`src/rtl/uart_cmd_responder.sv`:
```
`default_nettype none
// +-----------------------------------------------------------------------------+
// | uart_cmd_responder : pops 'W' A D / 'R' A byte commands from the RX FIFO,   |
// | runs one 8-bit register-bus access and pushes one response byte to TX.      |
// | Revision 1.0                                                                |
// +-----------------------------------------------------------------------------+
module uart_cmd_responder #(
   parameter int TIMEOUT_CYCLES = 1000000,
   parameter int RD_LATENCY     = 1
) (
   input  logic       clk,
   input  logic       rst,
   input  logic       rx_ready,
   input  logic [7:0] rx_byte,
   output logic       rx_read,
   input  logic       tx_fifo_full,
   output logic [7:0] tx_data,
   output logic       tx_start,
   output logic [7:0] bus_addr,
   output logic [7:0] bus_wdata,
   output logic       bus_we,
   output logic       bus_re,
   input  logic [7:0] bus_rdata,
   output logic       busy,
   output logic       err
);

   localparam int TO_W = $clog2(TIMEOUT_CYCLES + 1);
   localparam int RL_W = $clog2(RD_LATENCY + 1);

   localparam logic [7:0]      c_cmd_w   = 8'h57;
   localparam logic [7:0]      c_cmd_r   = 8'h52;
   localparam logic [7:0]      c_ack     = 8'h06;
   localparam logic [7:0]      c_nak     = 8'h15;
   localparam logic [TO_W-1:0] c_to_last = TO_W'(TIMEOUT_CYCLES - 1);
   localparam logic [TO_W-1:0] c_to_one  = TO_W'(1);
   localparam logic [RL_W-1:0] c_rl      = RL_W'(RD_LATENCY);
   localparam logic [RL_W-1:0] c_rl_one  = RL_W'(1);

   typedef enum logic [2:0] {
      S_IDLE     = 3'd0,
      S_GET_ADDR = 3'd1,
      S_GET_DATA = 3'd2,
      S_BUS_WR   = 3'd3,
      S_BUS_RD   = 3'd4,
      S_RD_WAIT  = 3'd5,
      S_SEND     = 3'd6,
      S_GAP      = 3'd7
   } state_t;

   state_t          state_q, state_d;
   logic            is_wr_q, is_wr_d;
   logic            armed_q, armed_d;
   logic [TO_W-1:0] to_cnt_q, to_cnt_d;
   logic [RL_W-1:0] rd_cnt_q, rd_cnt_d;
   logic            rx_read_q, rx_read_d;
   logic [7:0]      tx_data_q, tx_data_d;
   logic            tx_start_q, tx_start_d;
   logic [7:0]      bus_addr_q, bus_addr_d;
   logic [7:0]      bus_wdata_q, bus_wdata_d;
   logic            bus_we_q, bus_we_d;
   logic            bus_re_q, bus_re_d;
   logic            busy_q, busy_d;
   logic            err_q, err_d;
   logic            w_take;

   // The FIFO head is stale during the pop cycle, so never accept back to back.
   assign w_take = rx_ready && !rx_read_q;

   always_comb begin
      state_d     = state_q;
      is_wr_d     = is_wr_q;
      armed_d     = armed_q;
      to_cnt_d    = to_cnt_q;
      rd_cnt_d    = rd_cnt_q;
      tx_data_d   = tx_data_q;
      bus_addr_d  = bus_addr_q;
      bus_wdata_d = bus_wdata_q;
      rx_read_d   = 1'b0;
      tx_start_d  = 1'b0;
      bus_we_d    = 1'b0;
      bus_re_d    = 1'b0;
      err_d       = 1'b0;

      case (state_q)
         S_IDLE: begin
            if (w_take) begin
               rx_read_d = 1'b1;
               to_cnt_d  = '0;
               if (rx_byte == c_cmd_w || rx_byte == c_cmd_r) begin
                  is_wr_d = (rx_byte == c_cmd_w);
                  state_d = S_GET_ADDR;
               end else begin
                  tx_data_d = c_nak;
                  err_d     = 1'b1;
                  armed_d   = 1'b0;
                  state_d   = S_SEND;
               end
            end
         end
         S_GET_ADDR, S_GET_DATA: begin
            if (w_take) begin
               rx_read_d = 1'b1;
               to_cnt_d  = '0;
               if (state_q == S_GET_ADDR) begin
                  bus_addr_d = rx_byte;
                  state_d    = is_wr_q ? S_GET_DATA : S_BUS_RD;
               end else begin
                  bus_wdata_d = rx_byte;
                  state_d     = S_BUS_WR;
               end
            end else if (!rx_ready) begin
               if (to_cnt_q == c_to_last) begin
                  err_d   = 1'b1;
                  state_d = S_IDLE;
               end else begin
                  to_cnt_d = to_cnt_q + c_to_one;
               end
            end
         end
         S_BUS_WR: begin
            bus_we_d  = 1'b1;
            tx_data_d = c_ack;
            armed_d   = 1'b0;
            state_d   = S_SEND;
         end
         S_BUS_RD: begin
            bus_re_d = 1'b1;
            rd_cnt_d = '0;
            state_d  = S_RD_WAIT;
         end
         S_RD_WAIT: begin
            if (rd_cnt_q == c_rl) begin
               tx_data_d = bus_rdata;
               armed_d   = 1'b0;
               state_d   = S_SEND;
            end else begin
               rd_cnt_d = rd_cnt_q + c_rl_one;
            end
         end
         S_SEND: begin
            // One settle cycle with tx_data already held before the push edge.
            if (!armed_q) begin
               armed_d = 1'b1;
            end else if (!tx_fifo_full) begin
               tx_start_d = 1'b1;
               armed_d    = 1'b0;
               state_d    = S_GAP;
            end
         end
         S_GAP: begin
            state_d = S_IDLE;
         end
         default: begin
            state_d = S_IDLE;
         end
      endcase

      busy_d = (state_d != S_IDLE);
   end

   always_ff @(posedge clk) begin
      if (rst) begin
         state_q     <= S_IDLE;
         is_wr_q     <= 1'b0;
         armed_q     <= 1'b0;
         to_cnt_q    <= '0;
         rd_cnt_q    <= '0;
         rx_read_q   <= 1'b0;
         tx_data_q   <= 8'h00;
         tx_start_q  <= 1'b0;
         bus_addr_q  <= 8'h00;
         bus_wdata_q <= 8'h00;
         bus_we_q    <= 1'b0;
         bus_re_q    <= 1'b0;
         busy_q      <= 1'b0;
         err_q       <= 1'b0;
      end else begin
         state_q     <= state_d;
         is_wr_q     <= is_wr_d;
         armed_q     <= armed_d;
         to_cnt_q    <= to_cnt_d;
         rd_cnt_q    <= rd_cnt_d;
         rx_read_q   <= rx_read_d;
         tx_data_q   <= tx_data_d;
         tx_start_q  <= tx_start_d;
         bus_addr_q  <= bus_addr_d;
         bus_wdata_q <= bus_wdata_d;
         bus_we_q    <= bus_we_d;
         bus_re_q    <= bus_re_d;
         busy_q      <= busy_d;
         err_q       <= err_d;
      end
   end

   assign rx_read   = rx_read_q;
   assign tx_data   = tx_data_q;
   assign tx_start  = tx_start_q;
   assign bus_addr  = bus_addr_q;
   assign bus_wdata = bus_wdata_q;
   assign bus_we    = bus_we_q;
   assign bus_re    = bus_re_q;
   assign busy      = busy_q;
   assign err       = err_q;

endmodule
`default_nettype wire

```
`config.mk`:
```
export PLATFORM = ihp-sg13g2
export DESIGN_NAME = uart_cmd_responder
export DESIGN_NICKNAME = d
export VERILOG_FILES = /design/src/rtl/uart_cmd_responder.sv
export SDC_FILE = /design/constraint.sdc
export NUM_CORES = 1
export LEC_CHECK = 0
export BUFFER_PORTS_ARGS = -buffer_cell sg13g2_buf_2
export CAP_MARGIN = 20
export CORE_UTILIZATION = 46
export DETAILED_ROUTE_END_ITERATION = 16
export GPL_TIMING_DRIVEN = 1
export PLACE_DENSITY = 0.68
export SLEW_MARGIN = 20
export SYNTH_ARGS = -nofsm -noshare
export SYNTH_HDL_FRONTEND = slang
export SYNTH_SLANG_ARGS = --single-unit
```
`constraint.sdc`:
```
create_clock -name clk -period 2.4 [get_ports clk]
set_input_delay 0.72 -clock clk [delete_from_list [all_inputs] [get_ports clk]]
set_output_delay 0.72 -clock clk [all_outputs]
set_load 0.02 [all_outputs]
```
==> results of run 1 <==
-- state kept, by name, indices dropped and copies added (netlist names), 3 cells and up --
register / cells
bus_wdata: 8
to_cnt_q: 20
state_q: 3
tx_data: 8
bus_addr: 8
-- routing by layer --
metal | GRT usage [%] | vias to the layer above
Metal1 | - | 1389
Metal2 | 17.0 | 1134
Metal3 | 11.4 | 25
Metal4 | 0 | 0
Metal5 | 0 | -
-- cell families (layout without fill, tap and decap cells) --
group / Yosys count / count (layout) / synth area share (%)
buffers and inverters: 28 / 89 / 3.51
AND/OR/NAND/NOR: 170 / 170 / 28.6
XOR/XNOR: 7 / 7 / 1.93
multiplexers: 1 / 1 / 0.344
AO/OA/AOI/OAI: 76 / 76 / 13.4
flip-flops: 56 / 56 / 52.0
other: 1 / 56 / 0.138
-- power by group through the flow --
stage	logic (mW)	registers (mW)	clock network, mW
2_1_floorplan	0.181	1.37	0
3_3_place_gp	0.280	1.36	0
6_report	0.283	1.34	0.326
4_1_cts	0.283	1.34	0.341
5_1_grt	0.320	1.34	0.378
3_5_place_dp	0.282	1.36	0
-- metrics by stage --
step	power, mW	area (um2)	hold slack, ns	std cells	utilization [%]
5_1_grt	2.04	6270	0.323	455	57.7
3_5_place_dp	1.64	6140	0.292	446	56.5
2_1_floorplan	1.55	5680	0.282	394	-
6_report	1.95	6270	0.303	455	57.7
3_3_place_gp	1.64	6140	0.285	446	56.5
4_1_cts	1.96	6270	0.307	455	57.7
-- Yosys cell counts (all sizes together), types with 2 or more instances --
cell type / count / share of area, %
buf: 17 / 2.4
and2: 5 / 0.86
nand2: 52 / 7.2
a22oi: 2 / 0.41
a21o: 3 / 0.72
and4: 2 / 0.55
and3: 4 / 0.96
nand2b: 8 / 1.4
a21oi: 46 / 7.9
nor2: 31 / 4.3
or2: 3 / 0.52
nand4: 8 / 1.7
o21ai: 24 / 4.1
nor4: 10 / 2.5
nor3: 17 / 2.9
nor2b: 11 / 1.9
nand3b: 11 / 2.6
inv: 11 / 1.1
nand3: 8 / 1.4
xnor2: 6 / 1.7
dfrbpq: 56 / 52
-- worst paths after layout --
kind	start	to	slack, ns	cells after the start
worst max-delay path	rx_ready	to_cnt_q[2]	0.64	8
worst max register to register	state_q[0]	to_cnt_q[2]	0.72	8
worst min register to register	bus_addr[6]	bus_addr[6]	0.30	2
worst min-delay path	bus_addr[6]	bus_addr[6]	0.30	2
-- worst register-to-register path: cells and delay by family (launching register included) --
| family | cells | stage delay (ns) |
|---|---|---|
| compound gates | 1 | 0.10 |
| xor+xnor | 1 | 0.16 |
| buf+inv | 2 | 0.41 |
| flops | 1 | 0.25 |
| simple gates | 4 | 0.64 |
-- final cells by class --
cell class	count	area, um2	share of cell area, %
inverters	11	59.9	0.955
clock buffers	9	131	2.08
tie cells	56	406	6.48
multi-input cells	254	2340	37.3
repair buffers	69	590	9.40
flip-flops and latches	56	2740	43.7
==> impl_results.md, run 1 <==
- Status: complete, no violations
- Switching pwr: 0.392 mW
- Setup violators final: 0
- Area delta synth->final: 18.8%
- Clock power share: 16.7%
- Max-Cap Viols: 0
- Hold buffers post-CTS: 0
- Core Area: 10900 um2
- Crit Path Category: input pin to flop
- Slowest-stage cell, CP: nor2_1
- Pre-antenna DRT Iters: 4
- WL Metal2: 4970 um
- Chip Width: 142 um
- Pwr per Cell Area: between 300 and 400 nW/um2
- All-Layer GR Usage: between 6 and 7%
- Sequential share of the synthesized area: 52.0%
- Setup Skew: 0.00508 ns
- HPWL Detailed: 7700 um
- Tightest Pin Transition: 0.370 ns
- CTS H-tree lvls: 3
- Crit-path max cell delay: 0.22 ns
- RSZ-0062 raised after global routing: false
- TAP cells: 0
- Pin count of the biggest net entering global routing: 9
- WL/cell: 21.3 um
- Antenna cells: 0
- CTS tree: done
- Type of element capturing the critical path: flop
- Max-fanout violation count: 0
- GP Congestion: ~0.52
- Final nets: 477
- Critical path, cell by cell: buf_2 > nand2b_1 > and3_1 > nand2b_1 > nor2_1 > buf_1 > nand4_1 > a21oi_1
- #FFs+latches synth: 56
- Final hold vios: 0
- Logic gate share of total power: approximately 14%
- Reg clk slew, reported paths: 0.05 ns
- Mapped Avg Cell Area: 15.6 um2
- Most used DFF post-synth: dfrbpq_1
- Pre-CTS worst setup slack: 0.408 ns
- Die Y: 142 um
- Arrival time worst endpoint: 1.86 ns
- Top delay family on crit path: simple AND/OR/NAND/NOR gates
- Antenna Nets Post-Route: 0
- Port bufs: 49
- Peak Freq: 568 MHz
- Period utilization: around 73%
- Fillcell total: 611
- Clk buf depth: 2
- Setup TNS Final: 0 ns
- Post-CTS Setup Bufs: 0
- Final WL: between 9000 and 10000 um
- Fin worst setup slack: 0.640 ns
- Crit path required time: 2.50 ns
- Mapped cell area: 5280 um2
- Hold WC Path Type: flop to flop
- Sw Ratio: 20.1%
- Slew HR: 85.2%
- Final Max Tran Viols: 0
- Post-synthesis cell count: 339
- Via count of the first global-routing pass: 2662
- Min Clock Period, post-route: 1.76 ns
- Pint: 1.56 mW
- Metal4 wire len: 113 um
- 1st-iter DRT viols: 232
- Initial antenna violation count: 0
- Die area: 20200 um2
- Starting Density: roughly half
- Vias/cell: 5.60
- Num CTS Buffers: 9
- Synthesis Warnings: 1
- Fraction of layout cells with a size suffix above 1: 13.2%
- Flop pwr share: 68.7%
- First-pass GRT wire length: 16100 um
- Num ports: 50
- Lkg Pwr: between 300 and 400 nW
- # rows: 27
- Critical path startpoint category: input pin
- CTS resizes: 0
- Clock Sinks: 56
- Worst IR Drop VDD: 4160 uV
- Commonest non-fill, non-tap cells in the layout: dfrbpq_1 (56), tiehi (56), nand2_1 (52)
- Clock Root Buffer: buf_4
- DRC: 0
- Grt total ovfl: 0
- CP most frequent cell: nand2b_1
- Unique masters post-synth: 27
- CP Buf/Inv Count: 2
- DR WL Metal3: 4590 um
- Later-pin clock latency in the skew report: 0.23 ns
- Highest metal used: Metal4
- CP Max Fanout: 7
- Total number of vias: 2548
Note: power is estimated with default switching activity, not from simulation.
==> run 2: changes to the inputs <==
- clock period: 2.4 -> 1.8 ns (I/O delays scaled with it)
==> impl_results.md, run 2 (synthesis gave the netlist of run 1 again) <==
- Status: complete, no violations
- Crit Path Category: flop to flop
- Clock power share: 16.7% (about the same)
- Flop pwr share: 68.0% (-0.7 points)
- Total number of vias: 2542 (-0.24%)
- Post-DP Area: 6210 um2 (+1.2%)
- Grt total ovfl: 0 (unchanged)
- Logic gate share of total power: 15.3% (+0.8 points)
- Max-Cap Viols: 0 (unchanged)
- DRC: 0 (unchanged)
- Later-pin clock latency in the skew report: 0.23 ns (about the same)
- Antenna cells: 0 (unchanged)
- Hold slack: 0.296 ns (-0.00699 ns)
- Period utilization: 87.1%
- Setup TNS Final: 0 ns (unchanged)
- CTS resizes: 0 (unchanged)
- CP Max Fanout: 7 (unchanged)
- Tightest Pin Transition: 0.306 ns (-0.0648 ns)
- Slowest-stage cell, CP: and4_1
- Critical path startpoint category: flop
- Antenna Nets Post-Route: 0 (unchanged)
- Lkg Pwr: 298 nW (-3.2%)
- Reg clk slew, reported paths: 0.05 ns (about the same)
- Type of element capturing the critical path: flop
- Starting Density: 48.5% (unchanged)
- Chip Width: 142 um (unchanged)
- Setup Skew: 0.00567 ns (+0.000587 ns)
- Setup violators final: 0 (unchanged)
- Core Area: 10900 um2 (unchanged)
- Final nets: 483 (+1.3%)
- Num CTS Buffers: 9 (unchanged)
- 1st-iter DRT viols: 178 (-23%)
- # rows: 27 (unchanged)
- Sw Ratio: 20.1% (+0.033 points)
- Fraction of layout cells with a size suffix above 1: 13.9% (+0.70 points)
- TAP cells: 0 (unchanged)
- WL Metal2: 4980 um (+0.18%)
- DR WL Metal3: 4550 um (-0.74%)
- WL/cell: 20.8 um (-2.0%)
- Final WL: 9610 um (-0.71%)
- Switching pwr: 0.529 mW (+35%)
- Die Y: 142 um (unchanged)
- Hold WC Path Type: flop to flop
- Via count of the first global-routing pass: 2683 (+0.79%)
- Clock Sinks: 56 (unchanged)
- HPWL Detailed: 7680 um (-0.24%)
- Pin count of the biggest net entering global routing: 9 (unchanged)
- GP Congestion: 0.505 (-2.6%)
- Crit path required time: 1.92 ns (-0.58 ns)
- Arrival time worst endpoint: 1.68 ns (-0.18 ns)
- Min Clock Period, post-route: 1.57 ns
- First-pass GRT wire length: 15800 um (-1.6%)
- Initial antenna violation count: 0 (unchanged)
- Final Max Tran Viols: 0 (unchanged)
- Crit-path max cell delay: 0.26 ns (+0.04 ns)
- Metal4 wire len: 63 um (-44%)
- Die area: 20200 um2 (unchanged)
- Num ports: 50 (unchanged)
- Worst IR Drop VDD: 4220 uV (+1.4%)
- Pre-antenna DRT Iters: 4 (unchanged)
- Post-CTS Setup Bufs: 0 (unchanged)
- All-Layer GR Usage: 6.76% (-0.19 points)
- Critical path, cell by cell: and3_1 > and4_1 > and4_1 > buf_1 > nor2_1 > buf_1 > nand2_1 > o21ai_1
- Design area: 6340 um2 (+1.1%)
- Final hold vios: 0 (unchanged)
- Vias/cell: 5.51 (-1.5%)
- Most flops, register: to_cnt_q
- Max FFs per register: 20 (unchanged)
- Hold buffers post-CTS: 0 (unchanged)
- Pint: 2.10 mW (+35%)
- Commonest non-fill, non-tap cells in the layout: dfrbpq_1 (56), tiehi (56), nand2_1 (52)
- RSZ-0062 raised after global routing: false
- CTS tree: done
- Pwr per Cell Area: 414 nW/um2 (+33%)
- Area delta synth->final: 20.2%
- CTS H-tree lvls: 3 (unchanged)
- Max-fanout violation count: 0 (unchanged)
- Fillcell total: 641 (+4.9%)
- Util after Layout: 58.3% (+0.65 points)
- Peak Freq: between 600 and 700 MHz
- Slew HR: 87.8% (+2.6 points)
- Clock Root Buffer: buf_4
- Clk buf depth: 2 (unchanged)
- Port bufs: 49 (unchanged)
run 2: critical path: cells and delay by family (launching register included):
kind / cells / cell delay [ns]
flops: 1 / 0.23
compound gates: 1 / 0.07
simple gates: 5 / 0.86
buf+inv: 2 / 0.30
run 2: power groups by stage:
| stage | clock network (mW) | logic (mW) | registers [mW] |
|---|---|---|---|
| after floorplan | 0 | 0.241 | 1.83 |
| after global placement | 0 | 0.397 | 1.81 |
| after detailed placement | 0 | 0.401 | 1.81 |
| after CTS | 0.459 | 0.403 | 1.78 |
| after global routing | 0.497 | 0.451 | 1.79 |
| final | 0.438 | 0.403 | 1.79 |
run 2: cell type report:
type / instances / area, um2 / area share (%)
clock buffer: 9 / 131 / 2.06
multi-input combinational: 254 / 2340 / 36.9
sequential: 56 / 2740 / 43.3
timing repair buffer: 75 / 660 / 10.4
tie: 56 / 406 / 6.41
inverter: 11 / 59.9 / 0.944
run 2: final timing paths:
kind | start | cells past startpoint | slack, ns | endpoint
hold reg to reg | tx_data[3] | 2 | 0.30 | tx_data[3]
setup / recovery | to_cnt_q[0] | 8 | 0.23 | to_cnt_q[16]
hold / removal | tx_data[3] | 2 | 0.30 | tx_data[3]
setup reg to reg | to_cnt_q[0] | 8 | 0.23 | to_cnt_q[16]
run 2: per-stage QoR:
step	total power, mW	worst slack, ns	std cells
2_1_floorplan	2.07	0.270	394
3_3_place_gp	2.21	0.169	452
3_5_place_dp	2.21	0.124	452
4_1_cts	2.65	0.246	461
5_1_grt	2.74	0.0957	461
6_report	2.63	0.232	461
run 2: layer usage:
metal	up-vias	part of all wire, %	global-route usage, %
Metal3	25	47	11.3
Metal1	1402	-	-
Metal5	-	0.073	0
Metal2	1112	52	16.3
Metal4	3	0.66	0
==> run 3: changes to the inputs <==
- CORE_UTILIZATION: 46 -> 30
- PLACE_DENSITY: 0.68 -> unset
==> impl_results.md, run 3 (synthesis gave the netlist of run 1 again) <==
- GP Congestion: 0.527 (+4.3%)
- Top delay family on crit path: simple AND/OR/NAND/NOR gates
- First-pass GRT wire length: 16500 um (+4.1%)
- Critical path, cell by cell: and3_1 > and4_1 > and4_1 > or2_1 > buf_2 > o21ai_1 > nor2_1
- Die area: 28100 um2 (+39%)
- CP Buf/Inv Count: 1 (-1)
- Pre-CTS worst setup slack: 0.123 ns (-0.000550 ns)
- Pwr per Cell Area: 415 nW/um2 (+0.23%)
- Slowest-stage cell, CP: dfrbpq_1
- Final Max Tran Viols: 0 (unchanged)
- Min Clock Period, post-route: 1.51 ns (-0.0599 ns)
- Total number of vias: 2625 (+3.3%)
- 1st-iter DRT viols: 110 (-38%)
- Commonest non-fill, non-tap cells in the layout: dfrbpq_1 (56), tiehi (56), buf_2 (53)
- Num CTS Buffers: 9 (unchanged)
- WL/cell: 22.0 um (+5.8%)
- TAP cells: 0 (unchanged)
- Util after Layout: 37.3% (-21 points)
- Area delta synth->final: 20.1% (about the same)
- CTS tree: done
- CP Max Fanout: 8 (+1)
- Final WL: 10200 um (+6.2%)
- Setup TNS Final: 0 ns (unchanged)
- RSZ-0062 raised after global routing: false
- Fillcell total: 1118 (+74%)
- Clock Sinks: 56 (unchanged)
- Port bufs: 49 (unchanged)
- Vias/cell: 5.67 (+2.8%)
- Crit-path max cell delay: 0.24 ns (-0.02 ns)
- Slew HR: 87.4% (-0.45 points)
- Worst IR Drop VDD: 5820 uV (+38%)
- Placed Cells: 454 (+0.44%)
- Clk buf depth: 2 (unchanged)
- Chip Width: 168 um (+18%)
- Pre-antenna DRT Iters: 4 (unchanged)
- Grt total ovfl: 0 (unchanged)
- # rows: 34 (+26%)
- Core Area: 17000 um2 (+56%)
- Num ports: 50 (unchanged)
- All-Layer GR Usage: 5.06% (-1.7 points)
- Reg clk slew, reported paths: 0.05 ns (about the same)
- Crit path required time: 1.91 ns (about the same)
- Antenna Nets Post-Route: 0 (unchanged)
- CTS resizes: 0 (unchanged)
- Hold buffers post-CTS: 0 (unchanged)
- Total Power: 2.63 mW (+0.14%)
- Die Y: 168 um (+18%)
- Clock Root Buffer: buf_4
- Max-Cap Viols: 0 (unchanged)
- Final nets: 485 (+0.41%)
- Initial antenna violation count: 0 (unchanged)
- HPWL Detailed: 8160 um (+6.3%)
- Peak Freq: 663 MHz (+4.0%)
- CTS H-tree lvls: 3 (unchanged)
- Later-pin clock latency in the skew report: 0.23 ns (about the same)
- Via count of the first global-routing pass: 2618 (-2.4%)
- Max-fanout violation count: 0 (unchanged)
- Pin count of the biggest net entering global routing: 9 (unchanged)
- DR WL Metal3: 4420 um (-2.8%)
- WL Metal2: 5530 um (+11%)
- Tightest Pin Transition: 0.317 ns (+0.0112 ns)
- Metal4 wire len: 225 um (+260%)
- Final hold vios: 0 (unchanged)
- Fraction of layout cells with a size suffix above 1: 13.8% (-0.060 points)
- Arrival time worst endpoint: 1.62 ns (-0.06 ns)
- Type of element capturing the critical path: flop
- Critical path startpoint category: flop
- Max FFs per register: 20 (unchanged)
- Fin worst setup slack: 0.292 ns (+0.0599 ns)
- Most flops, register: to_cnt_q
- Post-CTS Setup Bufs: 0 (unchanged)
- Starting Density: 31.1% (-17 points)
- CP most frequent cell: and4_1
- Crit Path Category: flop to flop
- Setup violators final: 0 (unchanged)
- Lkg Pwr: 678 nW (+130%)
- DRC: 0 (unchanged)
- Hold WC Path Type: flop to flop
- Antenna cells: 0 (unchanged)
- Setup Skew: 0.00727 ns (+0.00161 ns)
- Non-Filler Instances: 463 (+0.43%)
- Status: complete, no violations
- Period utilization: 83.8% (-3.3 points)
[run 3: cell types whose count changed in the layout (fill, tap and decap cells not counted), sizes merged]
| cell | change |
|---|---|
| buf | +2 |
[run 3: final timing paths]
check,from,end,slack (ns),cells past startpoint
max,to_cnt_q[1],to_cnt_q[14],0.29,7
min,bus_wdata[0],bus_wdata[0],0.30,2
max reg2reg,to_cnt_q[1],to_cnt_q[14],0.29,7
min reg2reg,bus_wdata[0],bus_wdata[0],0.30,2
[run 3: area by class of cell]
type / count / area (um2) / area share (%)
flip-flops and latches: 56 / 2740 / 43.3
multi-input cells: 254 / 2340 / 36.9
repair buffers: 77 / 655 / 10.3
tie cells: 56 / 406 / 6.41
clock buffers: 9 / 131 / 2.06
inverters: 11 / 59.9 / 0.945
[run 3: where the power goes]
group          switching (mW)  internal, mW
Combinational           0.252         0.146
Sequential             0.0286          1.76
Clock                   0.260         0.185
[run 3: routing by layer]
layer / GRT usage (%) / part of all wire, % / vias to the layer above
Metal1: - / - / 1408
Metal2: 12.9 / 54 / 1163
Metal3: 7.91 / 43 / 49
Metal4: 0 / 2.2 / 5
Metal5: 0 / 0.24 / -
[run 3: worst min-delay path: cells and delay by family, from the launching register on]
kind               cells  cell delay (ns)
AOI/OAI and AO/OA      1             0.05
and+or+nand+nor        1             0.04
DFF                    1             0.18
[run 3: per-stage QoR]
step | hold WS [ns] | area [um2]
6_report | 0.301 | 6340
5_1_grt | 0.318 | 6340
4_1_cts | 0.306 | 6340
3_5_place_dp | 0.291 | 6210
3_3_place_gp | 0.285 | 6210
2_1_floorplan | 0.282 | 5680
